## config.mk

```make
export PLATFORM = asap7
export DESIGN_NAME = cajero_automatico
export DESIGN_NICKNAME = d
export VERILOG_FILES = /design/src/rtl/cajero_automatico_pkg.sv /design/src/rtl/cajero_automatico_verificador_pin.sv /design/src/rtl/cajero_automatico.sv
export SDC_FILE = /design/constraint.sdc
export NUM_CORES = 1
export LEC_CHECK = 0
export ABC_CLOCK_PERIOD_IN_PS = 535
export CAP_MARGIN = 40
export CORE_MARGIN = 3
export CORE_UTILIZATION = 40
export CORNER = BC
export CTS_CLUSTER_DIAMETER = 50
export DETAILED_ROUTE_END_ITERATION = 7
export DONT_BUFFER_PORTS = 1
export PLACE_DENSITY = 0.64
export SETUP_SLACK_MARGIN = 20.0
export SYNTH_ARGS = -nofsm -noshare
export SYNTH_HDL_FRONTEND = slang
export SYNTH_SLANG_ARGS = --single-unit
```

## constraint.sdc

```tcl
# times in ps, capacitances in fF
create_clock -name clock -period 535 [get_ports clock]
set_clock_uncertainty 15 [all_clocks]
set_input_delay 107 -clock clock [delete_from_list [all_inputs] [get_ports clock]]
set_output_delay 107 -clock clock [all_outputs]
set_load 1 [all_outputs]
```

## src/rtl/cajero_automatico_pkg.sv

```systemverilog
// Shared types and constants for the ATM transaction controller.
package cajero_automatico_pkg;

    typedef enum logic [2:0] {
        ESPERA_TARJETA,
        INGRESO_PIN,
        ESPERA_MONTO,
        FIN,
        BLOQUEADO
    } estado_t;

    localparam int unsigned PIN_DIGITOS   = 4;
    localparam int unsigned ANCHO_DIGITO  = 4;
    localparam int unsigned ANCHO_PIN     = ANCHO_DIGITO * PIN_DIGITOS;
    localparam logic        TIPO_DEPOSITO = 1'b0;
    localparam logic        TIPO_RETIRO   = 1'b1;

endpackage

```

## src/rtl/cajero_automatico_verificador_pin.sv

```systemverilog
// PIN collector: shifts in BCD digits and compares the full PIN on the last one.
module verificador_pin
    import cajero_automatico_pkg::*;
(
    input  logic                    clock,
    input  logic                    reset,
    input  logic                    limpiar,
    input  logic                    digito_stb,
    input  logic [ANCHO_DIGITO-1:0] digito,
    input  logic [ANCHO_PIN-1:0]    pin,
    output logic                    pin_listo,
    output logic                    pin_ok
);

    localparam int unsigned ANCHO_CUENTA = $clog2(PIN_DIGITOS);
    localparam int unsigned ANCHO_REG    = ANCHO_PIN - ANCHO_DIGITO;

    // Only the earlier digits are stored; the last one is compared straight
    // from the input so the result is available in the strobe cycle.
    logic [ANCHO_REG-1:0]    registro;
    logic [ANCHO_CUENTA-1:0] cuenta;
    logic                    ultimo;
    logic [ANCHO_PIN-1:0]    ensamblado;

    assign ultimo     = (cuenta == ANCHO_CUENTA'(PIN_DIGITOS - 1));
    assign ensamblado = {registro, digito};
    assign pin_listo  = digito_stb && ultimo && !limpiar;
    assign pin_ok     = pin_listo && (ensamblado == pin);

    // Digit shift register and position counter.
    always_ff @(posedge clock or posedge reset) begin
        if (reset) begin
            registro <= '0;
            cuenta   <= '0;
        end else if (limpiar) begin
            cuenta <= '0;
        end else if (digito_stb) begin
            registro <= {registro[ANCHO_REG-ANCHO_DIGITO-1:0], digito};
            cuenta   <= ultimo ? '0 : cuenta + 1'b1;
        end
    end

endmodule

```

## src/rtl/cajero_automatico.sv

```systemverilog
// ATM controller: card acceptance, PIN check with lock-out, one deposit or withdrawal.
module cajero_automatico
    import cajero_automatico_pkg::*;
#(
    parameter int unsigned MAX_INTENTOS        = 3,
    parameter int unsigned INTENTO_ADVERTENCIA = 2,
    parameter int unsigned ANCHO_BALANCE       = 64,
    parameter int unsigned ANCHO_MONTO         = 32
) (
    input  logic                     clock,
    input  logic                     reset,
    input  logic                     tarjeta_recibida,
    input  logic                     tipo_trans,
    input  logic                     digito_stb,
    input  logic [ANCHO_DIGITO-1:0]  digito,
    input  logic [ANCHO_PIN-1:0]     pin,
    input  logic [ANCHO_BALANCE-1:0] balance_inicial,
    input  logic [ANCHO_MONTO-1:0]   monto,
    input  logic                     monto_stb,
    output logic [ANCHO_BALANCE-1:0] balance,
    output logic                     balance_actualizado,
    output logic                     entregar_dinero,
    output logic                     pin_incorrecto,
    output logic                     advertencia,
    output logic                     bloqueo,
    output logic                     fondos_insuficientes
);

    localparam int unsigned ANCHO_INT = $clog2(MAX_INTENTOS + 1);

    estado_t                  estado, estado_sig;
    logic [ANCHO_INT-1:0]     intentos, intentos_sig;
    logic [ANCHO_BALANCE-1:0] monto_ext;
    logic                     stb_pin, stb_monto, limpiar;
    logic                     pin_listo, pin_ok;

    // Card removal wins over any coincident strobe.
    assign stb_pin      = digito_stb && tarjeta_recibida && (estado == INGRESO_PIN);
    assign stb_monto    = monto_stb && tarjeta_recibida && (estado == ESPERA_MONTO);
    assign limpiar      = (estado == ESPERA_TARJETA) ||
                          ((estado == INGRESO_PIN) && !tarjeta_recibida);
    assign intentos_sig = intentos + 1'b1;
    assign monto_ext    = ANCHO_BALANCE'(monto);

    verificador_pin u_verificador (
        .clock      (clock),
        .reset      (reset),
        .limpiar    (limpiar),
        .digito_stb (stb_pin),
        .digito     (digito),
        .pin        (pin),
        .pin_listo  (pin_listo),
        .pin_ok     (pin_ok)
    );

    // State register.
    always_ff @(posedge clock or posedge reset) begin
        if (reset) estado <= ESPERA_TARJETA;
        else       estado <= estado_sig;
    end

    // Next-state logic.
    always_comb begin
        estado_sig = estado;
        unique case (estado)
            ESPERA_TARJETA: if (tarjeta_recibida) estado_sig = INGRESO_PIN;
            INGRESO_PIN: begin
                if (!tarjeta_recibida)
                    estado_sig = ESPERA_TARJETA;
                else if (pin_ok)
                    estado_sig = ESPERA_MONTO;
                else if (pin_listo && intentos_sig == ANCHO_INT'(MAX_INTENTOS))
                    estado_sig = BLOQUEADO;
            end
            ESPERA_MONTO: begin
                if (!tarjeta_recibida) estado_sig = ESPERA_TARJETA;
                else if (stb_monto)    estado_sig = FIN;
            end
            FIN:       if (!tarjeta_recibida) estado_sig = ESPERA_TARJETA;
            BLOQUEADO: estado_sig = BLOQUEADO;
            default:   estado_sig = ESPERA_TARJETA;
        endcase
    end

    // Registered outputs: balance, attempt counter and status flags.
    always_ff @(posedge clock or posedge reset) begin
        if (reset) begin
            balance              <= '0;
            intentos             <= '0;
            balance_actualizado  <= 1'b0;
            entregar_dinero      <= 1'b0;
            pin_incorrecto       <= 1'b0;
            advertencia          <= 1'b0;
            bloqueo              <= 1'b0;
            fondos_insuficientes <= 1'b0;
        end else begin
            balance_actualizado  <= 1'b0;
            entregar_dinero      <= 1'b0;
            pin_incorrecto       <= 1'b0;
            fondos_insuficientes <= 1'b0;
            if (estado == ESPERA_TARJETA && tarjeta_recibida) begin
                balance <= balance_inicial;
            end
            if (pin_ok) begin
                intentos    <= '0;
                advertencia <= 1'b0;
            end else if (pin_listo) begin
                pin_incorrecto <= 1'b1;
                intentos       <= intentos_sig;
                if (intentos_sig == ANCHO_INT'(INTENTO_ADVERTENCIA)) advertencia <= 1'b1;
                if (intentos_sig == ANCHO_INT'(MAX_INTENTOS))        bloqueo     <= 1'b1;
            end
            if (stb_monto) begin
                if (tipo_trans == TIPO_DEPOSITO) begin
                    balance             <= balance + monto_ext;
                    balance_actualizado <= 1'b1;
                end else if (monto_ext <= balance) begin
                    balance             <= balance - monto_ext;
                    balance_actualizado <= 1'b1;
                    entregar_dinero     <= 1'b1;
                end else begin
                    fondos_insuficientes <= 1'b1;
                end
            end
        end
    end

endmodule

```

==> results of run 1 <==
## layer usage
metal | track usage | vias to the layer above | wire (um)
M4 | 0.0334 | 228 | 749
M1 | - | 5244 | -
M5 | 0.0384 | 8 | 397
M2 | 0.198 | 8542 | 2010
M7 | 0 | - | 0
M6 | 0 | 0 | 1
M3 | 0.180 | 1284 | 2740
## cells by family after synthesis
group	Yosys count	share of synthesized area
flip-flops	89	0.191
adder cells (fa/ha/maj)	44	0.0336
other	1	0.000248
AO/OA/AOI/OAI	478	0.314
XOR/XNOR	121	0.111
buffers and inverters	218	0.0777
AND/OR/NAND/NOR	512	0.272
## sequential cells by signal, indices dropped and copies added (netlist names), 2 cells and up
name                    cells
estado                      3
u_verificador.registro     12
balance                    64
u_verificador.cuenta        2
intentos                    2
## critical path, delay by kind of cell (launching register included)
| family | cells | cell delay [ps] |
|---|---|---|
| and+or+nand+nor | 2 | 68 |
| buffers and inverters | 2 | 45 |
| AOI/OAI and AO/OA | 5 | 126 |
| DFF | 1 | 60 |
| xor gates and xnor gates | 1 | 17 |
| adders and majority gates | 3 | 69 |
## power by group
part           switching, mW  internal, mW  total [mW]  leakage, nW
clock                  0.118        0.0555       0.174         1.44
combinational          0.510         0.514        1.02         94.9
sequential             0.133         0.288       0.421         10.4
## Yosys cell counts (all sizes together), types with 13 or more instances
cell type and n:
OAI21 32, OR4 34, NOR2 66, AND3 75, OR5 16, OR3 28, XNOR2 86, MAJ 42
BUF 101, OA211 45, AO221 33, NAND2 73, AO21 145, XOR2 35, AO22 35, AND5 13
INV 117, DFFASRHQN 89, AO32 24, OR2 62, OA22 16, OA21 62, AOI21 39, AND4 44
AND2 91
## final cells by class
type,instances,area share
Tap cell,152,0.0246
Timing Repair Buffer,14,0.00873
Clock buffer,9,0.00509
Multi-Input combinational cell,1155,0.715
Inverter,117,0.0289
Clock inverter,7,0.00914
Tie cell,89,0.0216
Sequential cell,89,0.187
## how the worst max path moves through the flow
stage                                    start               endpoint  cells past startpoint  slack [ps]
after floorplan                       monto[0]  balance[50]$_DFF_PP0_                     15         115
after global placement                monto[0]  balance[50]$_DFF_PP0_                     14          95
after detailed placement              monto[0]  balance[50]$_DFF_PP0_                     14          91
after CTS                 balance[1]$_DFF_PP0_  balance[54]$_DFF_PP0_                     13         117
after global routing      balance[1]$_DFF_PP0_  balance[54]$_DFF_PP0_                     13         103
final                     balance[1]$_DFF_PP0_  balance[54]$_DFF_PP0_                     13         109
## stage by stage
| stage | cells | setup slack, ps |
|---|---|---|
| 6_report | 1632 | 109 |
| 5_1_grt | 1632 | 103 |
| 4_1_cts | 1632 | 117 |
| 3_5_place_dp | 1616 | 91.0 |
| 3_3_place_gp | 1615 | 94.8 |
| 2_1_floorplan | 1551 | 115 |
==> impl_metrics.csv, run 1 <==
group,metric,value,unit
yosys,ys.flop_type,"DFFASRHQNx1",
die,io_pins,192,
worst_setup_path,max_stage_delay,60,ps
timing,finalSetupTns,0,ps
worst_setup_path,slowest_stage,"DFFASRHQNx1",
worst_setup_path,crit_type,"register to register",
clock_tree,hold_buffers,0,
yosys,postSynth.asyncResetShare,1.00,
power_and_ir_drop,vdd_drop_max,2.63,mV
yosys,ys_ff_latch,89,
worst_setup_path,rr_startpoint,"balance[1]$_DFF_PP0_",
die,initial_utilization,0.410,
global_route,overflow,0,
clock_tree,cts_buffer_depth,2,
yosys,synth_cell_type_count,50,
timing,hold_viol,0,
final_layout,drive_above_1_share,0.332,
placement,post-dp-hpwl,4610,um
clock_tree,cts_buffers,9,
worst_setup_path,path_cells,"INVx1 > FAx1 > INVx1 > MAJx2 > MAJx2 > AO32x1 > AOI211x1 > OA31x2 > OA211x2 > OR2x2 > OR4x1 > XNOR2x1 > AOI221x1",
min_path,min_from,"u_verificador.registro[11]$_DFFE_PP0P_",
detailed_routing,drt_wl_total,5900,um
global_route,grt_usage,0.0921,
detailed_routing,wl_per_cell,3.61,um
worst_setup_path,ff2ff_setup_slack,109,ps
timing,worstMarginPinSlew,190,ps
timing,rsz0062_at_grt,"false",
detailed_routing,drc,0,
timing,slew_viol_final,0,
min_path,min_delay_worst_endpoint,"u_verificador.registro[11]$_DFFE_PP0P_",
clock_tree,insertion_delay,56,ps
yosys,yosysTopAreaCellShare,0.191,
timing,whs,27.8,ps
detailed_routing,vias,15300,
min_path,holdCritPathClass,"register to register",
final_layout,diodes,0,
die,core,430,um2
placement,io_buffers,0,
worst_setup_path,end_kind,"register",
worst_setup_path,path_max_fanout,12,
clock_tree,clkSlewWorstSetupHoldPaths,28,ps
yosys,synthesis.area,176,um2
worst_setup_path,startpoint_type,"register",
run_status,outcome,"complete, no violations",
clock_tree,cts_resized,0,
die,die-area,729,um2
min_path,hold_depth,1,
final_layout,layout_common_cells,"143 x AO21x1, 112 x INVx1, 89 x AND2x2, 89 x DFFASRHQNx1, 89 x TIEHIx1",
final_layout,nFillCells,2276,
job,maxCapViolCount,0,
clock_tree,cts_tree,"done",
yosys,syn_avg_cell_area,0.121,um2
timing,fmax,2.35,GHz
clock_tree,postCtsSetupRepairBufs,0,
final_layout,seq_area,33.7,um2
timing,relSlewSlack,0.405,
die,die_y,27.0,um
worst_setup_path,arrival,451,ps
clock_tree,cts_root_buffer,"BUFx4",
final_layout,synthToLayoutAreaGrowth,2.27,%
yosys,yosysWarnings,1,
placement,placed_area,178,um2
yosys,ys_seq_area_frac,0.191,
final_layout,layout_commonest_cell,"AO21x1",
final_layout,final_area,180,um2
worst_setup_path,rr_worst_depth,13,
final_layout,finalNetCount,1599,
clock_tree,clock_sinks,89,
die,row_count,76,
worst_setup_path,crit_required,560,ps
global_route,grt_pass1_vias,12900,
clock_tree,htreeDepth,3,
global_route,grt_pass1_wl,8310,um
detailed_routing,drt_iter0_markers,467,
detailed_routing,viasPerCell,9.38,
final_layout,fin_util,0.419,
yosys,synth_area_leaders,"DFFASRHQNx1 19%, AO21x1 7.1%, XNOR2x2 7.0%",
detailed_routing,dr.pass1.iters,4,
timing,min_period_over_period,0.796,
timing,setup_viol,0,
power_and_ir_drop,cellLeakagePower,107,nW
yosys,synthCells,1463,
power_and_ir_drop,pwr_density_cell,8980,nW/um2
global_route,grt_max_degree,41,
worst_setup_path,rr_endpoint,"balance[54]$_DFF_PP0_",
final_layout,multi_input_area,129,um2
timing,fin_crit,426,ps
die,dieWidth,27.0,um
yosys,synth_top_area_cell,"DFFASRHQNx1",
placement,gp_congestion,0.603,
power_and_ir_drop,finalPower,1.62,mW
detailed_routing,ant_nets,0,
Power figures use the tool's default switching activity.
==> run 2, diff against run 1 <==
ABC_AREA = 1   (was not set)
ABC_CLOCK_PERIOD_IN_PS = 420   (was 535)
clock period = 420 ps   (was 535 ps; I/O delays follow)
==> run 2 against run 1 <==
Compared with the run above: non-clock buffer count rose by 8; utilization rose by 0.68 points; sequential cell count did not move; cell count increased by 38%; worst setup slack worse by 64 ps; clock-buffer cell count is the same; total power is 58% lower; via count increased by 20%; sequential power down 52%; die area rose by 19%; fmax increased by 14%.
==> impl_metrics.csv, run 2 <==
group,metric,value,unit
worst_setup_path,ff2ff_setup_slack,45,ps
die,initial_utilization,0.409,
power_and_ir_drop,vdd_drop_max,1.86,mV
timing,worstMarginPinSlew,127,ps
yosys,synthCells,2027,
detailed_routing,drt_iter0_markers,346,
final_layout,largest_register,"balance",
clock_tree,postCtsSetupRepairBufs,0,
run_status,outcome,"complete, no violations",
worst_setup_path,crit_family,"compound AO/OA/AOI/OAI gates",
clock_tree,htreeDepth,3,
global_route,grt_pass1_wl,10300,um
die,core,535,um2
placement,dp_cells,2238,
yosys,ys_ff_latch,89,
timing,setup_viol,0,
min_path,holdCritPathClass,"input port to register",
worst_setup_path,rr_startpoint,"balance[1]$_DFF_PP0_",
clock_tree,insertion_delay,48,ps
clock_tree,clkSlewWorstSetupHoldPaths,18,ps
placement,io_buffers,0,
timing,relSlewSlack,0.602,
final_layout,finalNetCount,2204,
worst_setup_path,end_kind,"register",
die,dieWidth,29.4,um
die,die_y,29.4,um
yosys,yosysTopAreaCellShare,0.154,
final_layout,layout_commonest_cell,"INVx1",
detailed_routing,ant_nets,0,
global_route,grt_max_degree,49,
global_route,grt_usage,0.0995,
yosys,postSynth.asyncResetShare,1.00,
clock_tree,hold_buffers,0,
timing,finalSetupTns,0,ps
final_layout,diodes,0,
job,maxCapViolCount,0,
power_and_ir_drop,finalPower,682,uW
timing,hold_viol,0,
detailed_routing,dr.pass1.iters,4,
power_and_ir_drop,cellLeakagePower,147,nW
yosys,synth_top_area_cell,"DFFASRHQNx1",
min_path,hold_depth,1,
worst_setup_path,crit_type,"register to register",
yosys,yosys-top-cells-count,"302 x INVx1, 295 x NAND2x1, 247 x AOI21x1",
worst_setup_path,crit_required,439,ps
timing,min_period_over_period,0.893,
yosys,synthesis.area,219,um2
timing,rsz0062_at_grt,"false",
detailed_routing,drc,0,
worst_setup_path,startpoint_type,"register",
clock_tree,cts_buffer_depth,2,
clock_tree,cts_buffers,9,
final_layout,seq_area,33.7,um2
detailed_routing,drt_wl_total,7320,um
final_layout,multi_input_area,166,um2
clock_tree,clock_sinks,89,
power_and_ir_drop,pwr_density_cell,2990,nW/um2
placement,gp_congestion,0.685,
yosys,ys.flop_type,"DFFASRHQNx1",
final_layout,instances_no_fill,2255,
worst_setup_path,path_cells,"INVx1 > FAx1 > INVx1 > NAND2x1 > AOI21x1 > NAND2x1 > AOI21x1 > OAI21x1 > AOI21x1 > NAND2x1 > XOR2x2 > AOI21x1 > NAND2x1",
timing,fmax,2.67,GHz
placement,post-dp-hpwl,6260,um
detailed_routing,vias,18400,
final_layout,synthToLayoutAreaGrowth,4.20,%
final_layout,fin_util,0.426,
die,row_count,85,
yosys,synth_area_leaders,"DFFASRHQNx1 15%, AOI21x1 13%, NAND2x1 12%",
min_path,min_delay_worst_endpoint,"u_verificador.registro[3]$_DFFE_PP0P_",
final_layout,reg_top3,"balance: 64 flops, u_verificador.registro: 12 flops, estado: 3 flops",
global_route,overflow,0,
clock_tree,cts_resized,0,
yosys,syn_avg_cell_area,0.108,um2
worst_setup_path,path_max_fanout,7,
yosys,synth_cell_type_count,36,
worst_setup_path,rr_worst_depth,13,
die,die-area,864,um2
yosys,yosysWarnings,1,
clock_tree,cts_root_buffer,"BUFx8",
worst_setup_path,slowest_stage,"DFFASRHQNx1",
timing,slew_viol_final,0,
detailed_routing,viasPerCell,8.17,
final_layout,largest_reg_flops,64,
final_layout,layout_common_cells,"300 x INVx1, 295 x NAND2x1, 247 x AOI21x1",
worst_setup_path,path_buf_inv,2,
final_layout,nFillCells,2912,
yosys,post-synth-top-count-cell,"INVx1",
yosys,ys_seq_area_frac,0.154,
clock_tree,cts_tree,"done",
min_path,min_from,"digito[3]",
global_route,grt_pass1_vias,16300,
worst_setup_path,max_stage_delay,61,ps
detailed_routing,wl_per_cell,3.25,um
final_layout,drive_above_1_share,0.169,
die,io_pins,192,
worst_setup_path,rr_endpoint,"balance[60]$_DFF_PP0_",
timing,fin_crit,375,ps
worst_setup_path,arrival,394,ps
-- run 2: worst max-delay path by stage --
stage                              start                     to  cells after the start
finish              balance[1]$_DFF_PP0_  balance[60]$_DFF_PP0_                     13
global route        balance[1]$_DFF_PP0_  balance[60]$_DFF_PP0_                     13
CTS                 balance[1]$_DFF_PP0_  balance[60]$_DFF_PP0_                     13
detailed placement              monto[0]  balance[47]$_DFF_PP0_                     13
global placement                monto[0]  balance[47]$_DFF_PP0_                     13
floorplan                       monto[0]  balance[59]$_DFF_PP0_                     13
-- run 2: worst register-to-register path: stages, from the launching register on --
cell	delay (ps)
DFFASRHQNx1	61
INVx1	35
FAx1	42
INVx1	13
NAND2x1	16
AOI21x1	12
NAND2x1	20
AOI21x1	17
OAI21x1	29
AOI21x1	37
NAND2x1	20
XOR2x2	27
AOI21x1	8
NAND2x1	11
-- run 2: stage by stage --
| stage | cell area (um2) | hold slack (ps) | worst slack (ps) |
|---|---|---|---|
| finish | 228 | 20.7 | 44.9 |
| detailed placement | 225 | 28.0 | 39.0 |
| global placement | 225 | 27.7 | 41.8 |
| floorplan | 223 | 26.2 | 68.7 |
| CTS | 228 | 15.1 | 47.3 |
| global route | 228 | 16.9 | 31.4 |
-- run 2: power breakdown --
part	total (mW)	internal [mW]	switching, mW
combinational	0.205	0.0735	0.132
sequential	0.204	0.204	0
clock	0.273	0.115	0.158
total	0.682	0.392	0.290
-- run 2: cell families after synthesis --
kind of cell | after synthesis | share of synthesized area
buffers and inverters | 374 | 0.0854
and+or+nand+nor | 806 | 0.341
other | 1 | 0.000200
adders and majority gates | 13 | 0.00846
xor gates and xnor gates | 132 | 0.0967
DFF | 89 | 0.154
AOI/OAI and AO/OA | 612 | 0.314
-- run 2: final cells by class --
cell class	instances	area share
tie	89	0.0171
clock inverter	7	0.00722
timing repair buffer	22	0.0105
sequential	89	0.148
tap	170	0.0217
inverter	306	0.0590
clock buffer	9	0.00690
multi-input combinational	1563	0.730
-- run 2: routing by layer --
layer  wire, um  GRT usage  vias up
M7            0          0        -
M5          471     0.0386        9
M3         3370      0.194     1504
M4         1110     0.0517      275
M1            -          -     6614
M6            8          0        0
M2         2350      0.201    10000
==> run 3, diff against run 2 <==
CORE_UTILIZATION = 65   (was 40)
PLACE_DENSITY = 0.91   (was 0.64)
==> run 3 against run 2 <==
Compared with the run above: die area decreased by 31%; critical endpoint is now balance[44]$_DFF_PP0_; largest power group unchanged; cell count shrank 1.7%; critical path depth did not move; global-route usage is 3.2 points higher; cell area is 0.93% lower; clock-buffer cell count unchanged; worst setup slack lost 2.4 ps; utilization rose by 26 points.
==> impl_metrics.csv, run 3 (same netlist as run 2, synthesis figures left out) <==
group,metric,value,unit
run_status,outcome,"complete, no violations",
global_route,grt_usage,0.132,
timing,hold_viol,0,
power_and_ir_drop,cellLeakagePower,146,nW
detailed_routing,dr.pass1.iters,4,
final_layout,drive_above_1_share,0.168,
detailed_routing,wl_m3,3040,um
placement,post-dp-hpwl,5610,um
timing,relSlewSlack,0.547,
timing,finalSetupTns,0,ps
power_and_ir_drop,vdd_drop_max,2.64,mV
worst_setup_path,path_max_fanout,7,
global_route,grt_max_degree,49,
final_layout,layout_common_cells,"300 x INVx1, 295 x NAND2x1, 247 x AOI21x1",
clock_tree,cts_tree,"done",
placement,gp_congestion,0.714,
min_path,holdCritPathClass,"input port to register",
detailed_routing,drt_iter0_markers,329,
placement,placed_area,223,um2
clock_tree,cts_resized,0,
worst_setup_path,crit_start,"balance[1]$_DFF_PP0_",
detailed_routing,highest_layer,"M7",
timing,rsz0062_at_grt,"false",
timing,fmax,2.65,GHz
final_layout,layout_commonest_cell,"INVx1",
job,maxCapViolCount,0,
detailed_routing,ant_nets,0,
die,initial_utilization,0.661,
timing,worstMarginPinSlew,145,ps
final_layout,seq_area,33.7,um2
clock_tree,cts_buffers,9,
timing,slew_viol_final,0,
clock_tree,postCtsSetupRepairBufs,0,
final_layout,final_area,226,um2
detailed_routing,drc,0,
die,dieWidth,24.4,um
worst_setup_path,ff2ff_setup_slack,43,ps
worst_setup_path,end_kind,"register",
worst_setup_path,rr_worst_depth,13,
die,core,331,um2
timing,min_period_over_period,0.899,
clock_tree,insertion_delay,56,ps
clock_tree,htreeDepth,3,
die,row_count,67,
detailed_routing,drt_wl_total,6670,um
global_route,grt_pass1_wl,9700,um
final_layout,nFillCells,1649,
worst_setup_path,crit_required,446,ps
detailed_routing,wl_m2,1730,um
worst_setup_path,startpoint_type,"register",
final_layout,largest_register,"balance",
clock_tree,cts_buffer_depth,2,
power_and_ir_drop,pwr_density_cell,2770,nW/um2
detailed_routing,wl_per_cell,3.01,um
final_layout,multi_input_area,166,um2
die,die-area,593,um2
final_layout,fin_util,0.683,
final_layout,synthToLayoutAreaGrowth,3.23,%
final_layout,finalNetCount,2201,
die,die_y,24.4,um
clock_tree,hold_buffers,0,
clock_tree,clkSlewWorstSetupHoldPaths,26,ps
clock_tree,cts_root_buffer,"BUFx4",
placement,io_buffers,0,
detailed_routing,dr_wl_m4,1440,um
clock_tree,clock_sinks,89,
final_layout,reg_top3,"balance: 64 flops, u_verificador.registro: 12 flops, estado: 3 flops",
global_route,grt_pass1_vias,16900,
final_layout,diodes,0,
final_layout,largest_reg_flops,64,
min_path,hold_depth,1,
timing,setup_viol,0,
worst_setup_path,rr_startpoint,"balance[1]$_DFF_PP0_",
global_route,overflow,0,
detailed_routing,vias,18600,
worst_setup_path,crit_type,"register to register",
detailed_routing,viasPerCell,8.42,
die,io_pins,192,
worst_setup_path,arrival,404,ps
min_path,min_from,"digito[1]",
timing,fin_crit,377,ps
-- run 3: changes by cell type in the layout (fill, tap and decap cells not counted) --
cell / delta
CKINVDCx6p67: +2
BUFx16f: -1
INVx5: -2
INVx4: +2
CKINVDCx8: -2
BUFx4: +9
BUFx8: -9
BUFx3: -3
BUFx6f: +1
-- run 3: final timing paths --
path / endpoint
max in group asynchronous: balance[17]$_DFF_PP0_
worst min register to register: u_verificador.registro[11]$_DFFE_PP0P_
worst max-delay path: balance[44]$_DFF_PP0_
worst max register to register: balance[44]$_DFF_PP0_
min in group asynchronous: pin_incorrecto$_DFF_PP0_
worst min-delay path: u_verificador.registro[1]$_DFFE_PP0P_
-- run 3: cell type report --
| class | instances | area share |
|---|---|---|
| clock inverters | 7 | 0.00742 |
| well taps | 134 | 0.0173 |
| repair buffers | 19 | 0.00864 |
| clock buffers | 9 | 0.00406 |
| flip-flops and latches | 89 | 0.149 |
| inverters | 306 | 0.0596 |
| tie cells | 89 | 0.0172 |
| multi-input cells | 1563 | 0.736 |
-- run 3: through the flow --
stage | hold slack, ps | total power, mW | instances | worst slack (ps)
CTS | 10.7 | 0.622 | 2216 | 46.2
detailed placement | 28.0 | 0.409 | 2200 | 38.3
finish | 12.9 | 0.626 | 2216 | 42.5
global route | 9.42 | 0.640 | 2216 | 30.2
floorplan | 26.2 | 0.392 | 2115 | 68.7
global placement | 27.7 | 0.407 | 2200 | 44.9
-- run 3: metal layers --
layer,GRT usage,vias to the layer above
M4,0.0829,343
M1,-,6608
M2,0.257,9661
M3,0.257,2014
M5,0.0475,18
M6,0.00308,4
M7,0.000756,-
-- run 3: report_power, final --
| group | internal (mW) | switching, mW | total, mW |
|---|---|---|---|
| sequential | 0.203 | 0 | 0.203 |
| combinational | 0.0720 | 0.131 | 0.204 |
| clock | 0.0690 | 0.150 | 0.219 |
-- run 3: worst max-delay path, cell delays in order, from the launching register on --
cell and delay, ps:
DFFASRHQNx1 65, INVx1 34, FAx1 41, INVx1 12, NAND2x1 15, AOI21x1 12, NAND2x1 18, AOI21x1 17
OAI21x1 28, AOI21x1 33, NAND2x1 18, XOR2x2 27, AOI21x1 8, NAND2x1 11
